$ cat config.mk
export PLATFORM = ihp-sg13g2
export DESIGN_NAME = id_ex_operand_stage
export DESIGN_NICKNAME = d
export VERILOG_FILES = /design/src/rtl/arm_pipe_pkg.sv /design/src/rtl/fwd_mux.sv /design/src/rtl/id_ex_operand_stage.sv
export SDC_FILE = /design/constraint.sdc
export NUM_CORES = 1
export LEC_CHECK = 0
export BUFFER_PORTS_ARGS = -buffer_cell sg13g2_buf_2
export CAP_MARGIN = 20
export CORE_ASPECT_RATIO = 1.4
export CORE_MARGIN = 20
export CORE_UTILIZATION = 45
export CTS_BUF_LIST = sg13g2_buf_16
export DETAILED_ROUTE_END_ITERATION = 7
export GPL_TIMING_DRIVEN = 0
export PLACE_DENSITY = 0.75
export SLEW_MARGIN = 20
export SYNTH_ARGS = -nofsm -noshare
export SYNTH_HDL_FRONTEND = slang
export SYNTH_SLANG_ARGS = --single-unit
$ cat constraint.sdc
create_clock -name clk -period 1.15 [get_ports clk]
set_input_delay 0.115 -clock clk [delete_from_list [all_inputs] [get_ports clk]]
set_output_delay 0.115 -clock clk [all_outputs]
set_load 0.1 [all_outputs]
$ cat src/rtl/arm_pipe_pkg.sv
// Shared definitions for the ARM pipeline datapath.
//   - Addressing-mode encodings consumed by the EX shifter/sign-extender.
//   - PC_REG: register index that is never forwarded; decode supplies PC+8 for it.
//   - ALU opcode constants (ARM data-processing encoding).
//   - ex_ctrl_t and EX_CTRL_BUBBLE: the ID/EX control bundle and its all-zero bubble value.
package arm_pipe_pkg;

  localparam int unsigned PC_REG = 15;

  typedef enum logic [1:0] {
    AM_IMM32     = 2'b00,
    AM_SHIFT_REG = 2'b01,
    AM_IMM12     = 2'b10,
    AM_REG       = 2'b11
  } am_e;

  localparam logic [3:0] ALU_AND = 4'h0;
  localparam logic [3:0] ALU_EOR = 4'h1;
  localparam logic [3:0] ALU_SUB = 4'h2;
  localparam logic [3:0] ALU_RSB = 4'h3;
  localparam logic [3:0] ALU_ADD = 4'h4;
  localparam logic [3:0] ALU_ADC = 4'h5;
  localparam logic [3:0] ALU_SBC = 4'h6;
  localparam logic [3:0] ALU_RSC = 4'h7;
  localparam logic [3:0] ALU_TST = 4'h8;
  localparam logic [3:0] ALU_TEQ = 4'h9;
  localparam logic [3:0] ALU_CMP = 4'hA;
  localparam logic [3:0] ALU_CMN = 4'hB;
  localparam logic [3:0] ALU_ORR = 4'hC;
  localparam logic [3:0] ALU_MOV = 4'hD;
  localparam logic [3:0] ALU_BIC = 4'hE;
  localparam logic [3:0] ALU_MVN = 4'hF;

  typedef struct packed {
    logic        valid;
    logic [3:0]  alu_op;
    logic        s;
    logic        load;
    logic        store;
    logic        rf_we;
    logic [11:0] imm;
    logic [1:0]  am;
  } ex_ctrl_t;

  // A bubble carries no side effects: invalid and every control bit low.
  localparam ex_ctrl_t EX_CTRL_BUBBLE = '0;

endpackage

$ cat src/rtl/fwd_mux.sv
// Forwarding mux for one register source operand.
//   addr, use_src, rf_data      : source index, read flag and register-file data
//   ex_*/mem_*/wb_*             : in-flight destination, write enable and result per stage
//   ex_is_load                  : EX producer is a load (its result is not ready yet)
//   data                        : resolved operand (EX > MEM > WB > register file)
//   ex_load_hit                 : source depends on the load in EX; caller must stall
module fwd_mux
  import arm_pipe_pkg::*;
#(
  parameter int unsigned DATA_W  = 32,
  parameter int unsigned RADDR_W = 4,
  parameter int unsigned PC_IDX  = PC_REG
) (
  input  logic [RADDR_W-1:0] addr,
  input  logic               use_src,
  input  logic [DATA_W-1:0]  rf_data,
  input  logic [RADDR_W-1:0] ex_rd,
  input  logic               ex_we,
  input  logic               ex_is_load,
  input  logic [DATA_W-1:0]  ex_data,
  input  logic [RADDR_W-1:0] mem_rd,
  input  logic               mem_we,
  input  logic [DATA_W-1:0]  mem_data,
  input  logic [RADDR_W-1:0] wb_rd,
  input  logic               wb_we,
  input  logic [DATA_W-1:0]  wb_data,
  output logic [DATA_W-1:0]  data,
  output logic               ex_load_hit
);

  localparam logic [RADDR_W-1:0] PcAddr = RADDR_W'(PC_IDX);

  logic fwd_ok;
  logic hit_ex, hit_mem, hit_wb;

  // The PC read always comes from decode (PC+8), never from a producer.
  assign fwd_ok  = use_src & (addr != PcAddr);
  assign hit_ex  = fwd_ok & ex_we  & (ex_rd  == addr);
  assign hit_mem = fwd_ok & mem_we & (mem_rd == addr);
  assign hit_wb  = fwd_ok & wb_we  & (wb_rd  == addr);

  assign ex_load_hit = hit_ex & ex_is_load;

  // A load hit in EX falls through to older stages; the stage bubbles anyway.
  always_comb begin
    data = rf_data;
    if (hit_ex && !ex_is_load) begin
      data = ex_data;
    end else if (hit_mem) begin
      data = mem_data;
    end else if (hit_wb) begin
      data = wb_data;
    end
  end

endmodule

$ cat src/rtl/id_ex_operand_stage.sv
// ID/EX pipeline register with operand forwarding and load-use stall.
//   Inputs : decode slot (id_*), in-flight producers (ex_*/mem_*/wb_*), flush.
//   Outputs: stall (combinational), registered operands ex_rn/ex_rm/ex_rdv, destination
//            ex_rd_addr, pass-through ex_i/ex_am, control bits ex_valid/alu_op/s/load/
//            store/rf_we.
// Reset is synchronous and active-high; a stall, a flush or an empty decode slot latch a
// fully zeroed bubble.
module id_ex_operand_stage
  import arm_pipe_pkg::*;
#(
  parameter int unsigned DATA_W  = 32,
  parameter int unsigned RADDR_W = 4,
  parameter int unsigned PC_REG  = arm_pipe_pkg::PC_REG
) (
  input  logic               clk,
  input  logic               reset,
  input  logic               id_valid,
  input  logic [RADDR_W-1:0] id_rn_addr,
  input  logic [RADDR_W-1:0] id_rm_addr,
  input  logic [RADDR_W-1:0] id_rd_addr,
  input  logic               id_use_rn,
  input  logic               id_use_rm,
  input  logic               id_use_rd,
  input  logic [DATA_W-1:0]  id_rn_data,
  input  logic [DATA_W-1:0]  id_rm_data,
  input  logic [DATA_W-1:0]  id_rd_data,
  input  logic [11:0]        id_i,
  input  logic [1:0]         id_am,
  input  logic [3:0]         id_alu_op,
  input  logic               id_s,
  input  logic               id_load,
  input  logic               id_store,
  input  logic               id_rf_we,
  input  logic [RADDR_W-1:0] ex_rd,
  input  logic [RADDR_W-1:0] mem_rd,
  input  logic [RADDR_W-1:0] wb_rd,
  input  logic               ex_we,
  input  logic               mem_we,
  input  logic               wb_we,
  input  logic               ex_is_load,
  input  logic [DATA_W-1:0]  ex_fwd_data,
  input  logic [DATA_W-1:0]  mem_fwd_data,
  input  logic [DATA_W-1:0]  wb_fwd_data,
  input  logic               flush,
  output logic               stall,
  output logic               ex_valid,
  output logic [DATA_W-1:0]  ex_rn,
  output logic [DATA_W-1:0]  ex_rm,
  output logic [DATA_W-1:0]  ex_rdv,
  output logic [RADDR_W-1:0] ex_rd_addr,
  output logic [11:0]        ex_i,
  output logic [1:0]         ex_am,
  output logic [3:0]         ex_alu_op,
  output logic               ex_s,
  output logic               ex_load,
  output logic               ex_store,
  output logic               ex_rf_we
);

  logic [DATA_W-1:0] rn_fwd, rm_fwd, rd_fwd;
  logic              rn_ld_hit, rm_ld_hit, rd_ld_hit;
  logic              capture;

  fwd_mux #(.DATA_W(DATA_W), .RADDR_W(RADDR_W), .PC_IDX(PC_REG)) u_fwd_rn (
    .addr        (id_rn_addr),
    .use_src     (id_use_rn),
    .rf_data     (id_rn_data),
    .ex_rd       (ex_rd),
    .ex_we       (ex_we),
    .ex_is_load  (ex_is_load),
    .ex_data     (ex_fwd_data),
    .mem_rd      (mem_rd),
    .mem_we      (mem_we),
    .mem_data    (mem_fwd_data),
    .wb_rd       (wb_rd),
    .wb_we       (wb_we),
    .wb_data     (wb_fwd_data),
    .data        (rn_fwd),
    .ex_load_hit (rn_ld_hit)
  );

  fwd_mux #(.DATA_W(DATA_W), .RADDR_W(RADDR_W), .PC_IDX(PC_REG)) u_fwd_rm (
    .addr        (id_rm_addr),
    .use_src     (id_use_rm),
    .rf_data     (id_rm_data),
    .ex_rd       (ex_rd),
    .ex_we       (ex_we),
    .ex_is_load  (ex_is_load),
    .ex_data     (ex_fwd_data),
    .mem_rd      (mem_rd),
    .mem_we      (mem_we),
    .mem_data    (mem_fwd_data),
    .wb_rd       (wb_rd),
    .wb_we       (wb_we),
    .wb_data     (wb_fwd_data),
    .data        (rm_fwd),
    .ex_load_hit (rm_ld_hit)
  );

  fwd_mux #(.DATA_W(DATA_W), .RADDR_W(RADDR_W), .PC_IDX(PC_REG)) u_fwd_rd (
    .addr        (id_rd_addr),
    .use_src     (id_use_rd),
    .rf_data     (id_rd_data),
    .ex_rd       (ex_rd),
    .ex_we       (ex_we),
    .ex_is_load  (ex_is_load),
    .ex_data     (ex_fwd_data),
    .mem_rd      (mem_rd),
    .mem_we      (mem_we),
    .mem_data    (mem_fwd_data),
    .wb_rd       (wb_rd),
    .wb_we       (wb_we),
    .wb_data     (wb_fwd_data),
    .data        (rd_fwd),
    .ex_load_hit (rd_ld_hit)
  );

  // Flush wins: holding fetch for an instruction being killed would be pointless.
  assign stall   = id_valid & ~flush & (rn_ld_hit | rm_ld_hit | rd_ld_hit);
  assign capture = id_valid & ~stall & ~flush;

  ex_ctrl_t          ctrl_d, ctrl_q;
  logic [DATA_W-1:0] rn_d, rn_q, rm_d, rm_q, rdv_d, rdv_q;
  logic [RADDR_W-1:0] rd_addr_d, rd_addr_q;

  always_comb begin
    ctrl_d    = EX_CTRL_BUBBLE;
    rn_d      = '0;
    rm_d      = '0;
    rdv_d     = '0;
    rd_addr_d = '0;
    if (capture) begin
      ctrl_d.valid  = 1'b1;
      ctrl_d.alu_op = id_alu_op;
      ctrl_d.s      = id_s;
      ctrl_d.load   = id_load;
      ctrl_d.store  = id_store;
      ctrl_d.rf_we  = id_rf_we;
      ctrl_d.imm    = id_i;
      ctrl_d.am     = id_am;
      rn_d          = rn_fwd;
      rm_d          = rm_fwd;
      rdv_d         = rd_fwd;
      rd_addr_d     = id_rd_addr;
    end
  end

  always_ff @(posedge clk) begin
    if (reset) begin
      ctrl_q    <= EX_CTRL_BUBBLE;
      rn_q      <= '0;
      rm_q      <= '0;
      rdv_q     <= '0;
      rd_addr_q <= '0;
    end else begin
      ctrl_q    <= ctrl_d;
      rn_q      <= rn_d;
      rm_q      <= rm_d;
      rdv_q     <= rdv_d;
      rd_addr_q <= rd_addr_d;
    end
  end

  assign ex_valid   = ctrl_q.valid;
  assign ex_alu_op  = ctrl_q.alu_op;
  assign ex_s       = ctrl_q.s;
  assign ex_load    = ctrl_q.load;
  assign ex_store   = ctrl_q.store;
  assign ex_rf_we   = ctrl_q.rf_we;
  assign ex_i       = ctrl_q.imm;
  assign ex_am      = ctrl_q.am;
  assign ex_rn      = rn_q;
  assign ex_rm      = rm_q;
  assign ex_rdv     = rdv_q;
  assign ex_rd_addr = rd_addr_q;

endmodule

==> out/metrics.csv, run 1 <==
stage;metric;value;unit
run_status;outcome;finished, violations left;
run_status;failing checks;max-fanout violations, negative setup slack;
global_routing;most used routing layer;Metal2;
clock_tree;clock slew at reported path FFs;0.02;ns
clock_tree;H-Tree Depth;5;
worst_setup_path;Critical Path Stages;9;
timing;Final period util;108.2;%
power;maximum vdd ir drop;0.02206;V
yosys;Seq/Total Area, Yosys;41.92;%
yosys;Mapped Avg Cell Area;14.84;um2
route;Detail Route Antenna Nets;0;
worst_setup_path;CP max stage cell;and4_1;
floorplan;Rows;55;
timing;Final Hold Fails;0;
timing;Hold Slack;0.02626;ns
worst_setup_path;CP Capture Point;stall;
finish;share of cells above drive strength 1;37.21;%
worst_setup_path;critical path class;in -> out;
route;DR DRC count;0;
finish;commonest non-fill, non-tap cell in the layout;buf_2;
global_routing;Global Route Metal2 Usage;39.90;%
clock_tree;Clock Sinks;123;
timing;Worst slew margin;89.98;%
worst_setup_path;CP top delay family;simple AND/OR/NAND/NOR gates;
floorplan;Die Ht;251.5;um
power;leakage power;0.7162;uW
timing;max-fanout violation count;1;
floorplan;TAP cells;0;
route;Via density;6.241;
global_routing;global-route wire length before repair;79060;um
route;routed len/inst;35.49;um
global_routing;pin count of the biggest net entering global routing;17;
timing;Worst Tran Pin Value;0.2512;ns
floorplan;I/O pins;373;
worst_setup_path;CP required;1.03;ns
timing;RSZ-0062 raised after global routing;yes;
worst_setup_path;max incr delay on CP;0.19;ns
global_routing;GR Util Metal4;1.852;%
min_path;HP Class;in -> reg;
route;drt total wl;58950;um
timing;TNS Setup;-3.231;ns
global_routing;GRT overflow;0;
worst_setup_path;Crit path arrival time;1.13;ns
place;gpl congestion;0.6098;
floorplan;Die X;191.1;um
finish;most frequent cells in the layout;413 x buf_2, 260 x nand3_1, 123 x dfrbpq_1, 123 x tiehi;
clock_tree;Num CTS Buffers;49;
global_routing;initial antenna violation count;0;
yosys;Post-Syn Area;14380;um2
timing;Final Max Tran Viols;0;
job;Max Cap Violations;0;
finish;NumNets Final;1907;
route;vias;10366;
place;DP Worst Slack;-1.064;ns
worst_setup_path;CP bufs+invs;4;
worst_setup_path;Worst path most repeated cell;buf_8;
worst_setup_path;worst path cell trace;buf_8 -> xnor2_1 -> and4_1 -> nand4_1 -> buf_2 -> nand3_1 -> buf_1 -> and3_1 -> buf_8;
route;number of iterations in the first detailed-routing pass;5;
clock_tree;clk buf depth;3;
timing;count of final setup violators;85;
clock_tree;Root Buffer;buf_16;
route;initial DRC count;884;
worst_setup_path;origin of the worst setup path;ex_rd[2];
place;I/O Buffers;367;
power;PwrDens;694.2;nW/um2
finish;antenna diode count;0;
floorplan;CORE AREA;31330;um2
timing;Final min period;1.245;ns
yosys;Mapped Cells;969;
worst_setup_path;crit path capture type;primary output;
yosys;number of synthesized register bits;123;
worst_setup_path;worst-path maximum fanout;3;
yosys;YS warnings;1;
timing;Achievable Freq;803.5;MHz
floorplan;Initial Util;45.88;%
timing;slack of the critical path;-0.09461;ns
global_routing;global routing usage on Metal3;22.17;%
worst_setup_path;type of origin of the critical path;input port;
yosys;post-synth cell types;28;
global_routing;number of global-route vias before repair;9656;
floorplan;die area;48050;um2
place;placed wire-length estimate;43600;um
global_routing;Tot GR Track Use;15.38;%
finish;P&R area growth vs syn;64.29;%
clock_tree;CTS tree;done;
==> worst min-delay path by stage <==
| stage | cells past startpoint | from | end |
|---|---|---|---|
| 2_1_floorplan | 1 | id_alu_op[0] | ex_alu_op[0]$_SDFF_PP0_ |
| 3_3_place_gp | 2 | id_i[8] | ex_i[8]$_SDFF_PP0_ |
| 3_5_place_dp | 2 | id_i[8] | ex_i[8]$_SDFF_PP0_ |
| 4_1_cts | 3 | ex_fwd_data[19] | ex_rm[19]$_SDFF_PP0_ |
| 5_1_grt | 3 | ex_fwd_data[20] | ex_rm[20]$_SDFF_PP0_ |
| 6_report | 3 | ex_fwd_data[16] | ex_rn[16]$_SDFF_PP0_ |
==> cells by family (layout without fill, tap and decap cells) <==
family	Yosys count	after routing	synth area share [%]
simple gates	415	415	25.46
compound gates	225	225	15.74
buf+inv	137	707	9.163
flops	123	123	41.92
xor+xnor	36	36	3.635
mux	32	32	4.039
other cells	1	123	0.05049
==> cell type report <==
type	instances	area (um2)
plain buffers	96	1288
clock buffers	49	2223
clock inverters	5	27.22
fillers	1350	7717
inverters	33	192.3
multi-input cells	708	7127
flip-flops and latches	123	6026
tie cells	123	892.7
repair buffers	524	5842
==> report_power, final <==
part	internal [uW]	total (uW)	switching (uW)
Combinational	818	2100	1280
Clock	6170	8320	2140
Sequential	5960	5980	23.9
Total	12900	16400	3450
==> routing by layer <==
layer   wire [um]  up-vias
Metal1          -     4735
Metal2      28310     4796
Metal3      23980      811
Metal4       6487       24
Metal5        181        -
==> timing repair <==
action	4_1_cts	5_1_grt
hold buffers	41	3
endpoints found under the setup margin	120	107
resized for setup	120	103
setup buffers	18	13
endpoints found under the hold margin	55	4
pin swaps	15	14
==> synth_stat cells, drive strengths merged <==
cell / number / share of area [%]
and2: 26 / 1.6
inv: 33 / 1.3
nor2: 2 / 0.15
nor4: 1 / 0.076
a21oi: 128 / 9.6
nand3: 260 / 16
and4: 7 / 0.71
nand4: 10 / 0.76
tiehi: 1 / 0.050
nor2b: 1 / 0.063
nor3: 3 / 0.19
nand2b: 1 / 0.063
xor2: 9 / 0.91
buf: 104 / 7.8
xnor2: 27 / 2.7
a21o: 1 / 0.088
nand2: 98 / 4.9
mux2: 32 / 4.0
dfrbpq: 123 / 42
or2: 3 / 0.19
o21ai: 96 / 6.1
and3: 3 / 0.27
==> state kept, by name, indices dropped and copies added, names as in the netlist <==
name / cells
ex_load: 1
ex_s: 1
ex_rd_addr: 4
ex_rm: 32
ex_rf_we: 1
ex_rdv: 32
ex_alu_op: 4
ex_rn: 32
ex_am: 2
ex_i: 12
ex_valid: 1
ex_store: 1
==> metrics by stage <==
step                      util, %  cells  instance area (um2)  total power [uW]
after floorplan                 -   1091                15340              7082
after global placement      59.57   1458                18670              7705
after detailed placement    61.52   1542                19280              7796
after CTS                   73.12   1650                22910             16240
after global routing        75.37   1661                23620             16750
final                       75.37   1661                23620             16400
No activity file was read; power rests on OpenSTA's default activity.
==> inputs of run 2 (changes only) <==
--- a/config.mk
+++ b/config.mk
@@ -7,7 +7,7 @@
 export LEC_CHECK = 0
 export BUFFER_PORTS_ARGS = -buffer_cell sg13g2_buf_2
 export CAP_MARGIN = 20
-export CORE_ASPECT_RATIO = 1.4
+export CORE_ASPECT_RATIO = 1.5
 export CORE_MARGIN = 20
 export CORE_UTILIZATION = 45
 export CTS_BUF_LIST = sg13g2_buf_16
==> run 2 against run 1 <==
The flow still finishes with violations (max-fanout violations, negative setup slack). Wire length is 2.1% higher. Combinational power is 4% higher. Total power is 0.62% higher. Worst hold slack worse by 0.0074 ns. Die area is 0.19% higher. Count of clock-buffer cells in the layout stayed put. Clock power hardly changed. Flip-flop and latch count stayed put.
==> out/metrics.csv, run 2 (synthesized netlist as in run 1, its figures left out) <==
stage;metric;value;unit
timing;Final Hold Fails;0;
timing;count of final setup violators;112;
job;Max Cap Violations;0;
worst_setup_path;max incr delay on CP;0.23;ns
route;Via density;6.258;
finish;Finished Layout Cells;1685;
min_path;HP Class;in -> reg;
power;leakage power;0.7014;uW
timing;Achievable Freq;764.8;MHz
clock_tree;CTS tree;done;
min_path;Hold Path Sink;ex_rn[7]$_SDFF_PP0_;
floorplan;CORE AREA;31340;um2
worst_setup_path;CP max stage cell;nand4_1;
global_routing;GRT overflow;0;
floorplan;I/O pins;373;
timing;Final min period;1.308;ns
finish;P&R area growth vs syn;69.19;%
floorplan;Die Ht;258.9;um
place;placed wire-length estimate;43390;um
worst_setup_path;CP required;1.31;ns
run_status;failing checks;max-fanout violations, negative setup slack;
worst_setup_path;Worst path most repeated cell;buf_16;
route;vias;10545;
clock_tree;Root Buffer;buf_16;
finish;antenna diode count;0;
timing;Final Max Tran Viols;0;
worst_setup_path;Crit path arrival time;1.47;ns
global_routing;pin count of the biggest net entering global routing;17;
clock_tree;clk buf depth;3;
min_path;worst hold path depth;3;
global_routing;global-route wire length before repair;80040;um
floorplan;Rows;57;
min_path;hold path startpoint;ex_fwd_data[7];
finish;share of cells above drive strength 1;36.68;%
global_routing;number of global-route vias before repair;9869;
route;number of iterations in the first detailed-routing pass;5;
clock_tree;Num CTS Buffers;49;
clock_tree;Clock Sinks;123;
timing;Final period util;113.7;%
floorplan;die area;48140;um2
place;I/O Buffers;367;
route;drt total wl;60180;um
route;initial DRC count;932;
global_routing;Tot GR Track Use;15.60;%
place;Cells after DPL;1542;
finish;commonest non-fill, non-tap cell in the layout;buf_2;
route;Detail Route Antenna Nets;0;
route;WL Metal3;24360;um
route;WL Metal4;7346;um
floorplan;Die X;185.9;um
timing;Worst slew margin;90.30;%
run_status;outcome;finished, violations left;
worst_setup_path;worst-path maximum fanout;7;
place;gpl congestion;0.6070;
route;routed length on Metal2;28310;um
timing;Worst Tran Pin Value;0.2432;ns
place;DP Worst Slack;-1.048;ns
worst_setup_path;worst path cell trace;buf_16 -> nand4_1 -> and4_1 -> nand4_1 -> buf_1 -> nand3_1 -> a21o_1 -> buf_8 -> buf_16 -> buf_16 -> buf_16 -> buf_2 -> a21oi_2;
power;maximum vdd ir drop;0.02487;V
clock_tree;clock slew at reported path FFs;0.02;ns
finish;most frequent cells in the layout;408 x buf_2, 260 x nand3_1, 123 x dfrbpq_1, 123 x tiehi, 104 x buf_1;
timing;RSZ-0062 raised after global routing;yes;
timing;max-fanout violation count;1;
route;DR DRC count;0;
floorplan;Initial Util;45.87;%
power;PwrDens;678.3;nW/um2
worst_setup_path;crit path capture type;flop;
route;routed len/inst;35.72;um
floorplan;TAP cells;0;
timing;slack of the critical path;-0.1575;ns
finish;filler instances;1257;
worst_setup_path;critical path class;in -> reg;
worst_setup_path;type of origin of the critical path;input port;
clock_tree;H-Tree Depth;5;
global_routing;initial antenna violation count;0;
finish;NumNets Final;1931;
==> run 2: cell count changes in the layout (fill, tap and decap cells not counted), sizes merged <==
cell / delta
dlygate4sd3: -7
buf: +31
==> run 2: cell type report <==
class	count	area (um2)	area share (%)
Multi-Input combinational cell	708	7143	29.37
Timing Repair Buffer	549	6350	26.11
Sequential cell	123	6026	24.77
Clock buffer	49	2223	9.138
Buffer	95	1468	6.035
Tie cell	123	892.7	3.670
Inverter	33	192.3	0.7907
Clock inverter	5	27.22	0.1119
==> run 2: report_power, final <==
part           internal [uW]  total [uW]  switching (uW)
Clock                   6170        8340            2160
Sequential              5960        5980            23.5
Combinational            870        2180            1310
==> run 2: critical path: cells and delay by family <==
kind            cells  cell delay [ns]
compound gates      2             0.23
simple gates        4             0.56
buf+inv             7             0.55
==> run 2: how the worst max path moves through the flow <==
stage / from / end / slack (ns) / cells after the start
2_1_floorplan: id_rd_addr[0] / ex_rm[0]$_SDFF_PP0_ / -0.001 / 10
3_3_place_gp: mem_rd[2] / ex_rm[3]$_SDFF_PP0_ / -0.45 / 9
3_5_place_dp: id_rn_addr[0] / ex_rm[3]$_SDFF_PP0_ / -1.05 / 12
4_1_cts: id_rm_addr[1] / ex_rm[3]$_SDFF_PP0_ / 0.002 / 12
5_1_grt: id_rd_addr[1] / ex_rm[3]$_SDFF_PP0_ / -0.19 / 13
6_report: id_rd_addr[1] / ex_rdv[28]$_SDFF_PP0_ / -0.16 / 13
==> run 2: layer usage <==
metal	share of wire [%]	GRT usage, %	up-vias
Metal4	12	2.886	25
Metal5	0.28	0.04442	-
Metal1	-	-	4800
Metal3	40	22.49	835
Metal2	47	39.11	4885
==> run 2: per-stage QoR <==
stage | power (uW) | cell area (um2) | hold slack, ns | TNS, ns | util (%)
finish | 16500 | 24320 | 0.01886 | -9.445 | 77.62
global route | 16810 | 24320 | 0.0003075 | -14.20 | 77.62
CTS | 16180 | 22710 | 0.0009450 | 0 | 72.46
detailed placement | 7794 | 19280 | 0.2658 | -74.05 | 61.51
global placement | 7710 | 18670 | 0.2649 | -35.21 | 59.57
floorplan | 7082 | 15340 | 0.2015 | -0.01782 | -
==> run 2: repair_timing <==
action / 4_1_cts / 5_1_grt
pin swaps: 14 / 37
cloned: 0 / 0
hold buffers: 35 / 2
endpoints found under the hold margin: 37 / 2
endpoints found under the setup margin: 120 / 115
setup buffers: 18 / 44
gates resized for setup: 118 / 135
==> inputs of run 3 (changes only) <==
--- a/config.mk
+++ b/config.mk
@@ -14,6 +14,7 @@
 export DETAILED_ROUTE_END_ITERATION = 7
 export GPL_TIMING_DRIVEN = 0
 export PLACE_DENSITY = 0.75
+export SKIP_CTS_REPAIR_TIMING = 1
 export SLEW_MARGIN = 20
 export SYNTH_ARGS = -nofsm -noshare
 export SYNTH_HDL_FRONTEND = slang
==> run 3 against run 2 <==
The flow still finishes with violations (max-fanout violations, negative setup slack). Largest power group unchanged. Wire length down 4.2%. Final cell count shrank 1.7%. Flip-flop and latch count did not move. First-iteration DRC count decreased by 6.1%. Global-route usage is 1.0 points lower. Critical path depth decreased by 1. Non-clock buffer count fell by 28. Die area is the same. Highest routed layer unchanged. Total power decreased by 1.0%. Largest cell class is now multi-input combinational cells.
==> out/metrics.csv, run 3 (synthesized netlist as in run 1, its figures left out) <==
stage;metric;value;unit
worst_setup_path;crit path capture type;flop;
route;routed len/inst;34.78;um
timing;Final Hold Fails;0;
floorplan;CORE AREA;31340;um2
timing;Final period util;108.0;%
timing;slack of the critical path;-0.09254;ns
finish;most frequent cells in the layout;417 x buf_2, 260 x nand3_1, 123 x dfrbpq_1, 123 x tiehi;
route;WL Metal4;6288;um
route;vias;10173;
timing;Final Max Tran Viols;0;
timing;max-fanout violation count;1;
place;gpl congestion;0.6070;
clock_tree;Num CTS Buffers;49;
power;leakage power;0.7266;uW
route;Via density;6.139;
global_routing;global-route wire length before repair;75120;um
job;Max Cap Violations;0;
floorplan;Rows;57;
route;Detail Route Antenna Nets;0;
clock_tree;CTS tree;done;
worst_setup_path;origin of the worst setup path;id_rm_addr[3];
floorplan;Die Ht;258.9;um
place;placed wire-length estimate;43390;um
floorplan;TAP cells;0;
route;routed length on Metal2;27470;um
route;drt total wl;57630;um
global_routing;initial antenna violation count;0;
clock_tree;Clock Sinks;123;
timing;Achievable Freq;804.8;MHz
run_status;outcome;finished, violations left;
worst_setup_path;CP Capture Point;ex_i[8]$_SDFF_PP0_;
global_routing;Tot GR Track Use;14.60;%
global_routing;GRT overflow;0;
clock_tree;clk buf depth;3;
place;I/O Buffers;367;
route;number of iterations in the first detailed-routing pass;5;
finish;P&R area growth vs syn;62.27;%
finish;NumNets Final;1903;
worst_setup_path;type of origin of the critical path;input port;
timing;Hold Slack;0.02102;ns
finish;final core occ;74.44;%
clock_tree;clock slew at reported path FFs;0.02;ns
floorplan;die area;48140;um2
timing;RSZ-0062 raised after global routing;yes;
finish;antenna diode count;0;
floorplan;Die X;185.9;um
timing;Final min period;1.243;ns
clock_tree;Root Buffer;buf_16;
route;initial DRC count;875;
worst_setup_path;Crit path arrival time;1.40;ns
timing;count of final setup violators;78;
global_routing;number of global-route vias before repair;9464;
worst_setup_path;critical path class;in -> reg;
timing;TNS Setup;-3.185;ns
min_path;HP Class;in -> reg;
power;maximum vdd ir drop;0.01573;V
clock_tree;H-Tree Depth;5;
route;DR DRC count;0;
power;PwrDens;699.9;nW/um2
finish;Finished Layout Cells;1657;
timing;Worst Tran Pin Value;0.2415;ns
finish;commonest non-fill, non-tap cell in the layout;buf_2;
place;Cells after DPL;1542;
finish;share of cells above drive strength 1;36.63;%
timing;Worst slew margin;90.37;%
run_status;failing checks;max-fanout violations, negative setup slack;
global_routing;pin count of the biggest net entering global routing;17;
power;final total power;16330;uW
floorplan;I/O pins;373;
floorplan;Initial Util;45.87;%
worst_setup_path;worst-path maximum fanout;8;
worst_setup_path;CP required;1.31;ns
route;WL Metal3;23650;um
run 3: cell count changes in the layout (fill, tap and decap cells not counted), moves of 9 or more:
| cell | change |
|---|---|
| dlygate4sd3_1 | -9 |
| a21oi_2 | -12 |
| a21oi_1 | +12 |
| buf_2 | +9 |
| buf_16 | -21 |
| buf_1 | -20 |
run 3: how the worst min path moves through the flow:
| stage | startpoint | to | cells past startpoint |
|---|---|---|---|
| 2_1_floorplan | id_alu_op[0] | ex_alu_op[0]$_SDFF_PP0_ | 1 |
| 3_3_place_gp | id_alu_op[0] | ex_alu_op[0]$_SDFF_PP0_ | 2 |
| 3_5_place_dp | id_i[6] | ex_i[6]$_SDFF_PP0_ | 2 |
| 4_1_cts | id_i[5] | ex_i[5]$_SDFF_PP0_ | 2 |
| 5_1_grt | ex_fwd_data[28] | ex_rn[28]$_SDFF_PP0_ | 3 |
| 6_report | ex_fwd_data[22] | ex_rm[22]$_SDFF_PP0_ | 3 |
run 3: stage by stage:
step	area (um2)	setup slack, ns
global placement	18670	-0.4457
detailed placement	19280	-1.048
CTS	21530	-0.7446
floorplan	15340	-0.001048
global route	23330	-0.1392
finish	23330	-0.09254
run 3: area by class of cell:
class / count / area (um2)
fillers: 1392 / 8009
multi-input cells: 708 / 7078
flip-flops and latches: 123 / 6026
repair buffers: 519 / 5579
clock buffers: 49 / 2223
plain buffers: 97 / 1310
tie cells: 123 / 892.7
inverters: 33 / 192.3
clock inverters: 5 / 27.22
run 3: per-layer routing:
metal	track usage (%)	share of wire, %	up-vias
Metal1	-	-	4727
Metal2	35.71	48	4674
Metal3	21.96	41	742
Metal4	2.457	11	30
Metal5	0.02221	0.37	-
run 3: worst max-delay path: stages:
cell and delay [ns]:
buf_8 0.06, nand4_1 0.20, nand4_1 0.14, or2_1 0.11, nand3_1 0.11, a21o_1 0.15
buf_8 0.11, inv_8 0.03, buf_8 0.08, buf_8 0.07, buf_4 0.11, and2_1 0.12
run 3: power breakdown:
group | total (uW) | switching (uW) | internal (uW)
sequential | 5980 | 22.2 | 5960
combinational | 2040 | 1260 | 775
clock | 8310 | 2130 | 6170
